==> src/rtl/vga_timing_pkg.sv <==
// Raster timing constants for 640x480@60 and a small range-decode helper.
package vga_timing_pkg;
  localparam int COORD_W  = 10;
  localparam int FCNT_W   = 8;

  localparam int H_ACTIVE = 640;
  localparam int H_FP     = 16;
  localparam int H_SYNC   = 96;
  localparam int H_BP     = 48;
  localparam int H_TOTAL  = H_ACTIVE + H_FP + H_SYNC + H_BP;

  localparam int V_ACTIVE = 480;
  localparam int V_FP     = 10;
  localparam int V_SYNC   = 2;
  localparam int V_BP     = 33;
  localparam int V_TOTAL  = V_ACTIVE + V_FP + V_SYNC + V_BP;

  // True when pos lies in the inclusive window [lo, hi].
  function automatic logic in_range(input int pos, input int lo, input int hi);
    return (pos >= lo) && (pos <= hi);
  endfunction
endpackage

==> src/rtl/vga_sync_gen_pixel_tick_gen.sv <==
// Clock divider producing one enable pulse per pixel period.
module pixel_tick_gen #(
  parameter int CLK_DIV = 2
) (
  input  logic clk,
  input  logic rst,
  input  logic en,
  output logic tick
);
  localparam int DIV_W = (CLK_DIV > 1) ? $clog2(CLK_DIV) : 1;
  localparam logic [DIV_W-1:0] LAST = DIV_W'(CLK_DIV - 1);

  logic [DIV_W-1:0] div_cnt_q, div_cnt_d;

  // Count 0..CLK_DIV-1 while enabled; hold otherwise.
  always_comb begin
    div_cnt_d = div_cnt_q;
    if (en) begin
      div_cnt_d = (div_cnt_q == LAST) ? '0 : div_cnt_q + DIV_W'(1);
    end
  end

  // Divider state register.
  always_ff @(posedge clk or posedge rst) begin
    if (rst) div_cnt_q <= '0;
    else     div_cnt_q <= div_cnt_d;
  end

  // With CLK_DIV=1 the counter stays at 0 and tick simply follows en.
  assign tick = en && (div_cnt_q == LAST);
endmodule

==> src/rtl/vga_sync_gen.sv <==
// VGA raster timing generator: pixel tick, h/v counters, registered sync/active
// decode, line/frame markers and a wrapping frame counter.
module vga_sync_gen
  import vga_timing_pkg::*;
#(
  parameter int   CLK_DIV  = 2,
  parameter int   H_ACT    = H_ACTIVE,
  parameter int   H_FPW    = H_FP,
  parameter int   H_SYNCW  = H_SYNC,
  parameter int   H_BPW    = H_BP,
  parameter int   V_ACT    = V_ACTIVE,
  parameter int   V_FPW    = V_FP,
  parameter int   V_SYNCW  = V_SYNC,
  parameter int   V_BPW    = V_BP,
  parameter logic SYNC_POL = 1'b0
) (
  input  logic               clk,
  input  logic               rst,
  input  logic               en,
  output logic               pix_tick,
  output logic [COORD_W-1:0] xcoor,
  output logic [COORD_W-1:0] ycoor,
  output logic               hsync,
  output logic               vsync,
  output logic               active,
  output logic               line_start,
  output logic               frame_start,
  output logic [FCNT_W-1:0]  frame_cnt
);
  localparam int HT      = H_ACT + H_FPW + H_SYNCW + H_BPW;
  localparam int VT      = V_ACT + V_FPW + V_SYNCW + V_BPW;
  localparam int HS_LO   = H_ACT + H_FPW;
  localparam int HS_HI   = H_ACT + H_FPW + H_SYNCW - 1;
  localparam int VS_LO   = V_ACT + V_FPW;
  localparam int VS_HI   = V_ACT + V_FPW + V_SYNCW - 1;

  logic tick;

  pixel_tick_gen #(.CLK_DIV(CLK_DIV)) u_tick (
    .clk  (clk),
    .rst  (rst),
    .en   (en),
    .tick (tick)
  );

  // h_cnt/v_cnt hold the position presented on the next tick.
  logic [COORD_W-1:0] h_cnt_q, h_cnt_d, v_cnt_q, v_cnt_d;
  logic [COORD_W-1:0] xcoor_q, xcoor_d, ycoor_q, ycoor_d;
  logic               hsync_q, hsync_d, vsync_q, vsync_d, active_q, active_d;
  logic               line_start_q, line_start_d, frame_start_q, frame_start_d;
  logic [FCNT_W-1:0]  frame_cnt_q, frame_cnt_d;

  // On each tick register the decode of (h_cnt,v_cnt) and advance the raster;
  // pulses fall back to 0 on every non-tick clock (including while disabled).
  always_comb begin
    h_cnt_d       = h_cnt_q;
    v_cnt_d       = v_cnt_q;
    xcoor_d       = xcoor_q;
    ycoor_d       = ycoor_q;
    hsync_d       = hsync_q;
    vsync_d       = vsync_q;
    active_d      = active_q;
    frame_cnt_d   = frame_cnt_q;
    line_start_d  = 1'b0;
    frame_start_d = 1'b0;
    if (tick) begin
      xcoor_d       = h_cnt_q;
      ycoor_d       = v_cnt_q;
      active_d      = (int'(h_cnt_q) < H_ACT) && (int'(v_cnt_q) < V_ACT);
      hsync_d       = in_range(int'(h_cnt_q), HS_LO, HS_HI) ? SYNC_POL : ~SYNC_POL;
      vsync_d       = in_range(int'(v_cnt_q), VS_LO, VS_HI) ? SYNC_POL : ~SYNC_POL;
      line_start_d  = (h_cnt_q == '0);
      frame_start_d = (h_cnt_q == '0) && (v_cnt_q == '0);
      if (frame_start_d) frame_cnt_d = frame_cnt_q + 8'd1;
      if (int'(h_cnt_q) == HT - 1) begin
        h_cnt_d = '0;
        v_cnt_d = (int'(v_cnt_q) == VT - 1) ? '0 : v_cnt_q + COORD_W'(1);
      end else begin
        h_cnt_d = h_cnt_q + COORD_W'(1);
      end
    end
  end

  // Raster and output registers; reset parks sync lines at their idle level.
  always_ff @(posedge clk or posedge rst) begin
    if (rst) begin
      h_cnt_q       <= '0;
      v_cnt_q       <= '0;
      xcoor_q       <= '0;
      ycoor_q       <= '0;
      hsync_q       <= ~SYNC_POL;
      vsync_q       <= ~SYNC_POL;
      active_q      <= 1'b0;
      line_start_q  <= 1'b0;
      frame_start_q <= 1'b0;
      frame_cnt_q   <= '0;
    end else begin
      h_cnt_q       <= h_cnt_d;
      v_cnt_q       <= v_cnt_d;
      xcoor_q       <= xcoor_d;
      ycoor_q       <= ycoor_d;
      hsync_q       <= hsync_d;
      vsync_q       <= vsync_d;
      active_q      <= active_d;
      line_start_q  <= line_start_d;
      frame_start_q <= frame_start_d;
      frame_cnt_q   <= frame_cnt_d;
    end
  end

  assign pix_tick    = tick;
  assign xcoor       = xcoor_q;
  assign ycoor       = ycoor_q;
  assign hsync       = hsync_q;
  assign vsync       = vsync_q;
  assign active      = active_q;
  assign line_start  = line_start_q;
  assign frame_start = frame_start_q;
  assign frame_cnt   = frame_cnt_q;
endmodule

==> config.mk <==
export PLATFORM = asap7
export DESIGN_NAME = vga_sync_gen
export DESIGN_NICKNAME = d
export VERILOG_FILES = /design/src/rtl/vga_timing_pkg.sv /design/src/rtl/vga_sync_gen_pixel_tick_gen.sv /design/src/rtl/vga_sync_gen.sv
export SDC_FILE = /design/constraint.sdc
export NUM_CORES = 1
export LEC_CHECK = 0
export BUFFER_PORTS_ARGS = -buffer_cell BUFx2_ASAP7_75t_R
export CAP_MARGIN = 20
export CORE_MARGIN = 1
export CORE_UTILIZATION = 60
export CORNER = WC
export CTS_BUF_LIST = BUFx4_ASAP7_75t_R
export DETAILED_ROUTE_END_ITERATION = 6
export GPL_TIMING_DRIVEN = 0
export PLACE_DENSITY = 0.94
export SYNTH_ARGS = -nofsm -noshare
export SYNTH_HDL_FRONTEND = slang
export SYNTH_SLANG_ARGS = --single-unit
export TNS_END_PERCENT = 50
==> constraint.sdc <==
# times in ps, capacitances in fF
create_clock -name clk -period 690 [get_ports clk]
set_clock_uncertainty 5 [all_clocks]
set_input_delay 103.5 -clock clk [delete_from_list [all_inputs] [get_ports clk]]
set_output_delay 103.5 -clock clk [all_outputs]
set_load 5 [all_outputs]
==> summary.txt, run 1 <==
GRT
  • Largest net degree at the start of global routing: 32
  • Aggregate global-route resource usage: between 8 and 9%
  • GRT overflow: 0
  • First-pass GRT wire length: 1030 um
  • Vias in the first global route: 2263

Floorplanning
  • Die W: 9.95 um
  • I/O Pins: 37
  • Core area: around 62 um^2
  • Number of placement rows: 29
  • Chip height: 9.95 um
  • Die area: around 99 um^2
  • Initial Util: 61.5%

STA
  • RSZ-0062 raised after global routing: false
  • Worst Tran Pin Value: 123 ps
  • Final Hold Vio Count: 0
  • Setup TNS: 0 ps
  • Final period util: between 80% and 90%
  • Min cycle time layout: about 570 ps
  • Final Slew Violations: 0
  • Slew HR: slightly above 60%
  • Final worst slack: approximately 120 ps
  • Max frequency: 1760 MHz
  • Finish-stage setup viols: 0

Drt
  • Final wirelength: 614 um
  • WL per Instance: 1.52 um
  • Remaining DRCs: 0
  • Drt first-iter violations: 52
  • Final ANT Viol Nets: 0
  • Via count: 2499
  • Via-per-instance ratio: 6.20
  • 1st-pass router iterations: 4

Clocking
  • Clock latency on the worst-skew pair: 85 ps
  • Hold Buf Count CTS: 0
  • CTS clk-pin slew, worst paths: 43 ps
  • Post-CTS Setup Inserts: 0
  • Clk buf depth: 2
  • CTS buffer count: 5
  • CTS root buf: BUFx4
  • Clock Sinks: between 50 and 60
  • CTS tree: built
  • Post-CTS Resized: 0
  • H-Tree Depth: 2

Power and ir drop
  • Total power per unit cell area: 5450 nW/um^2
  • VDD IR max: 0.00174 V
  • Pwr Total: 249 uW
  • Leak: 425 nW

Cells and area
  • Antenna Cells: 0
  • P&R area growth vs syn: 20.5%
  • Layout Utilization: 74.1%
  • Most frequent cells in the layout: DFFASRHQNx1, TIEHIx1, INVx1, BUFx2, OR3x1
  • Share of cells above drive strength 1: roughly 31%
  • Layout Nets: 347

Worst setup path
  • R2r startpoint: h_cnt_q[0]
  • Critical path arrival: 459 ps
  • Reg2reg setup slack: a little under 200 ps
  • Critical Path Source Type: register
  • CP Max Fanout: 10
  • Required time of the critical path: ~580 ps
  • Reg2Reg Depth: 5
  • Critical path capture point type: output port
  • Worst R2R End: v_cnt_q[8]
  • Critical path class: reg -> out

Logic synthesis
  • Unique masters post-synth: 24
  • Yosys top cell by area: DFFASRHQNx1
  • Syn Std Cell Area: 38.0 um^2
  • Synth Register Bits: 54
  • Yosys top cell area share: 53.9%
  • Synth warnings: 1
  • Post-synthesis sequential area ratio: 53.9%
  • Cells after synthesis: 247
  • Area contributors post-synth: DFFASRHQNx1, XNOR2x2, OA21x2, INVx1, OR3x1
  • Synthesized area per cell: ~0.15 um^2

Worst hold path
  • Hold WC Path Type: in -> async

Placed design
  • IO Port Bufs: 36
  • Dpl ws: 205 ps
  • Final HPWL DP: between 400 and 500 um
  • Routability cong.: 0.528

Job
  • Max-cap check violation count: 0

Run status
  • Status: completed
-- stage by stage --
stage          hold slack (ps)  cell area (um^2)  instances
2_1_floorplan             76.2              40.3        300
3_3_place_gp              79.3              44.6        394
3_5_place_dp              80.3              44.9        395
4_1_cts                   35.0              45.7        403
5_1_grt                   34.0              45.7        403
6_report                  33.2              45.7        403
-- logic make-up (layout without fill, tap and decap cells) --
logic type      Yosys count  count (layout)  share of synthesized area (%)
compound gates           35              35                           9.83
flops                    54              54                           53.9
simple gates             80              80                           19.6
xor+xnor                 21              21                           8.87
buf+inv                  56             101                           7.61
other cells               1              54                          0.115
-- registers in the layout, summed over array words and instances (netlist names) --
| register | flops |
|---|---|
| h_cnt_q | 10 |
| v_cnt_q | 10 |
| xcoor | 10 |
| ycoor | 10 |
| frame_cnt | 8 |
| active | 1 |
| frame_start | 1 |
| hsync | 1 |
| line_start | 1 |
| u_tick.div_cnt_q | 1 |
| vsync | 1 |
-- how the worst max path moves through the flow --
stage	start	to	slack, ps	depth (start not counted)
2_1_floorplan	h_cnt_q[0]	v_cnt_q[8]	224	5
3_3_place_gp	rst	vsync	146	2
3_5_place_dp	en	h_cnt_q[9]	205	7
4_1_cts	u_tick.div_cnt_q	pix_tick	121	5
5_1_grt	u_tick.div_cnt_q	pix_tick	104	5
6_report	u_tick.div_cnt_q	pix_tick	123	5
-- per-layer routing --
layer  vias up  wire length, um  track usage, %
M1         939                -               -
M2        1356              207            18.0
M3         179              315            16.5
M4          25               69            1.99
M5           0               21            2.76
M6           0                0               0
M7           -                0               0
-- synth_stat cells (all sizes together) --
master	n
AND4	6
OA21	20
XNOR2	13
OAI21	4
NOR2	5
OR5	3
XOR2	8
OR3	21
AND3	10
AO21	2
OR2	6
DFFASRHQN	54
INV	46
AND5	5
BUF	10
TIEHI	1
AO32	1
AOI21	8
NAND2	15
OR4	6
AND2	3
-- final cells by class --
| type | instances | area, um^2 |
|---|---|---|
| tie | 54 | 2.36 |
| buffer | 10 | 0.875 |
| multi-input combinational | 136 | 14.6 |
| clock buffer | 7 | 0.714 |
| fill | 269 | 16.0 |
| inverter | 46 | 2.04 |
| tap | 58 | 1.69 |
| clock inverter | 1 | 0.0729 |
| timing repair buffer | 37 | 2.95 |
| sequential | 54 | 20.5 |
-- power by group --
part           switching [mW]  total (mW)  leakage (nW)  internal, mW
combinational          0.0599       0.104           271        0.0439
clock                  0.0214      0.0363          12.6        0.0148
sequential             0.0140       0.109           142        0.0947
-- critical path: stages, from the launching register on --
cell and delay [ps]:
DFFASRHQNx1 113, INVx1 37, NAND2x1 35, INVx1 61, BUFx2 71, BUFx2 55
Note: power is estimated with default switching activity, not from simulation.
==> run 2: changes to the inputs <==
- CORE_UTILIZATION: 60 -> 54
- PLACE_DENSITY: 0.94 -> 0.89
- clock period: 690 -> 460 ps (I/O delays scaled with it)
==> summary.txt, run 2 (same netlist as run 1, synthesis figures left out) <==
GRT
  • M4 GRT Util: 2.01%
  • Grt M2 use: 16.6%
  • Largest net degree at the start of global routing: 30
  • Vias in the first global route: 2285
  • Busiest layer in global routing: M2
  • First-pass GRT wire length: 1030 um
  • GRT overflow: 0
  • Aggregate global-route resource usage: 7.30%
  • M3 GRT Util: 14.6%

Placed design
  • Area post-placement: 45.0 um^2
  • Placed insts: 397
  • Final HPWL DP: around 470 um
  • Dpl ws: -18.6 ps
  • Routability cong.: approximately 0.54
  • IO Port Bufs: 36

Floorplanning
  • Initial Util: between 50% and 60%
  • Chip height: 10.4 um
  • Core area: 67.4 um^2
  • Number of placement rows: 30
  • I/O Pins: 37
  • Die area: roughly 110 um^2
  • Die W: between 10 and 15 um

Cells and area
  • Sequential cell area: slightly above 20 um^2
  • Cell Count, Final, Fillers Out: 416
  • Multi-input gate area: ~15 um^2
  • Cell area after layout: 46.7 um^2
  • P&R area growth vs syn: 23.0%
  • Share of cells above drive strength 1: 33.7%
  • Most frequent cells in the layout: DFFASRHQNx1, TIEHIx1, BUFx2, INVx1, OR3x1
  • Layout Nets: ~360
  • Antenna Cells: 0
  • Fill cells: 340
  • Layout Utilization: 69.3%

STA
  • Final Hold Vio Count: 0
  • Final period util: 98.6%
  • Slew HR: between 50% and 60%
  • Finish-stage setup viols: 0
  • Final Slew Violations: 0
  • Final worst slack: around 6.3 ps
  • Worst Tran Pin Value: 128 ps
  • Setup TNS: 0 ps
  • Min cycle time layout: approximately 450 ps
  • Max frequency: between 2000 and 2500 MHz
  • RSZ-0062 raised after global routing: true
  • Worst Hold Slack: 24.3 ps

Worst setup path
  • Critical path capture point type: register
  • CP Max Fanout: 9
  • Required time of the critical path: 518 ps
  • Critical path arrival: 512 ps
  • Critical path class: reg -> reg
  • Reg2reg setup slack: about 6.3 ps
  • Critical Path Source Type: register
  • R2r startpoint: v_cnt_q[8]
  • Reg2Reg Depth: 6
  • Worst R2R End: frame_cnt[4]

Run status
  • Status: completed

Clocking
  • CTS buffer count: 5
  • H-Tree Depth: 2
  • Clock latency on the worst-skew pair: 85 ps
  • Clock Sinks: 54
  • CTS root buf: BUFx4
  • CTS clk-pin slew, worst paths: 44 ps
  • CTS tree: built
  • Clk buf depth: 2

Drt
  • WL per Instance: between 1.5 and 2 um
  • Via-per-instance ratio: slightly above 6
  • Drt first-iter violations: 60
  • Via count: 2556
  • Remaining DRCs: 0
  • Final wirelength: 633 um
  • Final ANT Viol Nets: 0
  • 1st-pass router iterations: 2

Power and ir drop
  • Pwr Total: approximately 380 uW
  • Leak: approximately 440 nW
  • Total power per unit cell area: 8140 nW/um^2
  • VDD IR max: around 0.0024 V

Job
  • Max-cap check violation count: 0

Worst hold path
  • Hold WC Path Type: in -> async
[run 2: cell type report]
cell class / instances / area share, %
Tie cell: 54 / 5.06
Clock inverter: 2 / 0.343
Inverter: 46 / 4.43
Clock buffer: 6 / 1.31
Multi-Input combinational cell: 136 / 31.3
Buffer: 9 / 1.72
Sequential cell: 54 / 43.8
Tap cell: 60 / 3.75
Timing Repair Buffer: 49 / 8.27
[run 2: worst max path at each step]
| stage | start | depth (start not counted) | to | slack (ps) |
|---|---|---|---|---|
| 2_1_floorplan | h_cnt_q[0] | 5 | v_cnt_q[8] | 1 |
| 3_3_place_gp | rst | 2 | vsync | -49 |
| 3_5_place_dp | h_cnt_q[0] | 6 | v_cnt_q[9] | -19 |
| 4_1_cts | v_cnt_q[5] | 6 | frame_cnt[4] | -0.3 |
| 5_1_grt | v_cnt_q[8] | 6 | frame_cnt[4] | -3 |
| 6_report | v_cnt_q[8] | 6 | frame_cnt[4] | 6 |
[run 2: worst max-delay path, cell delays in order, from the launching register on]
cell,delay [ps]
DFFASRHQNx1,118
AND4x1,64
AND5x1,65
AND3x1,43
BUFx6f,33
AND5x1,64
XNOR2x2,37
[run 2: timing repair]
action	CTS	global route
resized for setup	3	3
setup buffers	3	8
hold buffers	0	1
hold endpoints to repair	0	2
pin swaps	1	1
endpoints found under the setup margin	7	4
gates cloned	0	0
[run 2: per-layer routing]
layer / wire length [um] / part of all wire, %
M2: 226 / 36
M6: 0 / 0
M7: 0 / 0
M4: 59 / 9.3
M5: 19 / 3.0
M3: 327 / 52
[run 2: report_power, final]
| group | switching (mW) | internal (mW) | total, mW |
|---|---|---|---|
| sequential | 0.0179 | 0.142 | 0.160 |
| clock | 0.0334 | 0.0201 | 0.0535 |
| combinational | 0.0957 | 0.0706 | 0.167 |
==> run 3: changes to the inputs <==
- ABC_AREA: unset -> 1
- CORE_UTILIZATION: 54 -> 55
- PLACE_DENSITY: 0.89 -> 0.9
==> summary.txt, run 3 <==
STA
  • Final Slew Violations: 0
  • Worst Hold Slack: around 14 ps
  • Worst Tran Pin Value: 106 ps
  • Final Hold Vio Count: 0
  • Slew HR: 66.7%
  • Final period util: 87.4%
  • RSZ-0062 raised after global routing: false
  • Max frequency: 2490 MHz
  • Min cycle time layout: 402 ps
  • Finish-stage setup viols: 0

Floorplanning
  • Die W: 11.0 um
  • Die area: 120 um^2
  • Chip height: ~11 um
  • I/O Pins: 37
  • Core area: just under 80 um^2
  • Number of placement rows: 32
  • Initial Util: 57.4%

Logic synthesis
  • Yosys top cell by area: DFFASRHQNx1
  • Synth Register Bits: 54
  • Simple-gate share of the synthesized area: 25.5%
  • Synthesized-area fraction occupied by adder cells: 0%
  • Most frequent cell after synthesis: DFFASRHQNx1
  • Unique masters post-synth: 35
  • Syn Std Cell Area: 44.2 um^2
  • Compound-Gate Fraction of Synth Area: about 14%
  • Area contributors post-synth: DFFASRHQNx1, NOR2x1, OAI21x1, INVx1, NAND2x1
  • Most frequent cells after synthesis: DFFASRHQNx1, INVx1, NOR2x1
  • Async SR Flop Fraction: 100%
  • Cells after synthesis: 309
  • Post-synthesis sequential area ratio: 46.3%
  • Synth warnings: 1
  • Main synth FF type: DFFASRHQNx1
  • Largest family of logic cells by synthesized area: simple AND/OR/NAND/NOR gates
  • Synthesized area per cell: 0.143 um^2
  • Yosys top cell area share: 46.3%
  • Xor/xnor share of the synthesized area: 5.87%

Clocking
  • Clk buf depth: 2
  • H-Tree Depth: 2
  • Clock latency on the worst-skew pair: 87 ps
  • CTS clk-pin slew, worst paths: about 47 ps
  • Post-CTS Resized: 0
  • Clock Sinks: 54
  • CTS root buf: BUFx4
  • CTS buffer count: 5
  • CTS tree: built

Placed design
  • Routability cong.: between 0.5 and 0.6
  • IO Port Bufs: 36
  • Final HPWL DP: around 570 um

Power and ir drop
  • Switching portion of total power: between 40% and 50%
  • Register share of total power: between 40% and 50%
  • VDD IR max: about 0.0022 V
  • Total power per unit cell area: 6630 nW/um^2
  • Internal: 199 uW
  • Pwr Total: 347 uW
  • Clk pwr share: 15.2%
  • Combinational fraction of design power: between 40% and 50%
  • Leak: 545 nW
  • P_sw: 148 uW

Worst setup path
  • Critical Path Source Type: register
  • Most Frequent Cell on Critical Path: NOR2x2
  • CP Max Fanout: 8
  • Critical path class: reg -> reg
  • Reg2Reg Depth: 6
  • CP max stage cell: DFFASRHQNx1
  • Reg2reg setup slack: 58 ps
  • Worst R2R End: frame_cnt[0]
  • R2r startpoint: h_cnt_q[7]
  • CP peak stage delay: 134 ps
  • Critical path arrival: 455 ps
  • Worst path cell trace: AND2x2, NAND2x1, NOR2x2, NAND2x2, NOR2x2, XOR2x1
  • Required time of the critical path: 512 ps
  • Critical path capture point type: register

Cells and area
  • Antenna Cells: 0
  • Layout Nets: 411
  • Most frequent cells in the layout: DFFASRHQNx1, TIEHIx1, INVx1, BUFx2, NOR2x1
  • Fill cells: 410
  • Share of cells above drive strength 1: 28.1%
  • P&R area growth vs syn: 18.5%

GRT
  • M4 GRT Util: 2.09%
  • Busiest layer in global routing: M2
  • Aggregate global-route resource usage: under 10%
  • Grt M2 use: approximately 18%
  • GRT overflow: 0
  • Vias in the first global route: 2704
  • Largest net degree at the start of global routing: 23
  • First-pass GRT wire length: 1240 um
  • M3 GRT Util: 16.1%

Drt
  • Final wirelength: 721 um
  • Via-per-instance ratio: 6.05
  • Final ANT Viol Nets: 0
  • Remaining DRCs: 0
  • WL per Instance: roughly 1.5 um
  • Drt first-iter violations: 42
  • 1st-pass router iterations: 3
  • Via count: 2864

Job
  • Max-cap check violation count: 0

Worst hold path
  • Hold WC Path Type: in -> async

Run status
  • Status: completed
==> run 3: changes by cell type after synthesis, sizes merged, moves of 6 or more <==
cell   previous run  this run
NOR2              5        49
OAI21             4        25
AO21              2        21
OR3              21         3
NAND2            15        30
OA21             20         6
AND2              3        14
INV              46        57
XNOR2            13         4
OR4               6         0
==> run 3: cell families after synthesis <==
family / after synthesis
buffers and inverters: 66
other: 1
xor gates and xnor gates: 16
AOI/OAI and AO/OA: 60
DFF: 54
and+or+nand+nor: 112
==> run 3: power by group through the flow <==
| stage | logic, mW | clock network (mW) | registers (mW) |
|---|---|---|---|
| 4_1_cts | 0.151 | 0.0533 | 0.144 |
| 3_3_place_gp | 0.148 | 0 | 0.147 |
| 6_report | 0.150 | 0.0528 | 0.144 |
| 3_5_place_dp | 0.151 | 0 | 0.147 |
| 2_1_floorplan | 0.121 | 0 | 0.145 |
| 5_1_grt | 0.158 | 0.0557 | 0.146 |
==> run 3: area by class of cell <==
class	count	area [um^2]	area share (%)
plain buffers	9	0.860	1.64
clock buffers	5	0.510	0.975
clock inverters	3	0.219	0.418
inverters	57	2.67	5.10
multi-input cells	188	20.2	38.5
flip-flops and latches	54	20.5	39.1
well taps	64	1.87	3.56
tie cells	54	2.36	4.51
repair buffers	39	3.22	6.15
==> run 3: repair_timing <==
item / 4_1_cts / 5_1_grt
setup buffers: 0 / 0
hold buffers: 1 / 0
hold endpoints to repair: 12 / 0
==> run 3: per-stage QoR <==
stage	utilization, %	TNS, ps	area [um^2]	cells	setup WS [ps]
after global routing	68.0	0	52.4	473	40.8
after floorplan	-	0	46.5	362	51.7
after detailed placement	67.0	0	51.6	464	62.0
final	68.0	0	52.4	473	57.7
after global placement	66.3	-117	51.0	462	-58.9
after CTS	68.0	0	52.4	473	57.5
==> run 3: worst max-delay path by stage <==
stage,start,endpoint,slack (ps)
final,h_cnt_q[7],frame_cnt[0],58
after global routing,v_cnt_q[0],frame_cnt[6],41
after CTS,u_tick.div_cnt_q,pix_tick,57
after detailed placement,u_tick.div_cnt_q,h_cnt_q[8],62
after global placement,rst,hsync,-59
after floorplan,rst,hsync,52
==> run 3: critical path, delay by kind of cell (launching register included) <==
kind | cells | cell delay (ps)
XOR/XNOR | 1 | 24
flip-flops | 1 | 134
AND/OR/NAND/NOR | 5 | 208
==> run 3: layer usage <==
layer | part of all wire [%] | vias up | wire [um]
M3 | 52 | 147 | 373
M1 | - | 1083 | -
M5 | 2.5 | 0 | 18
M7 | 0 | - | 0
M2 | 37 | 1608 | 264
M6 | 0 | 0 | 0
M4 | 8.9 | 26 | 64
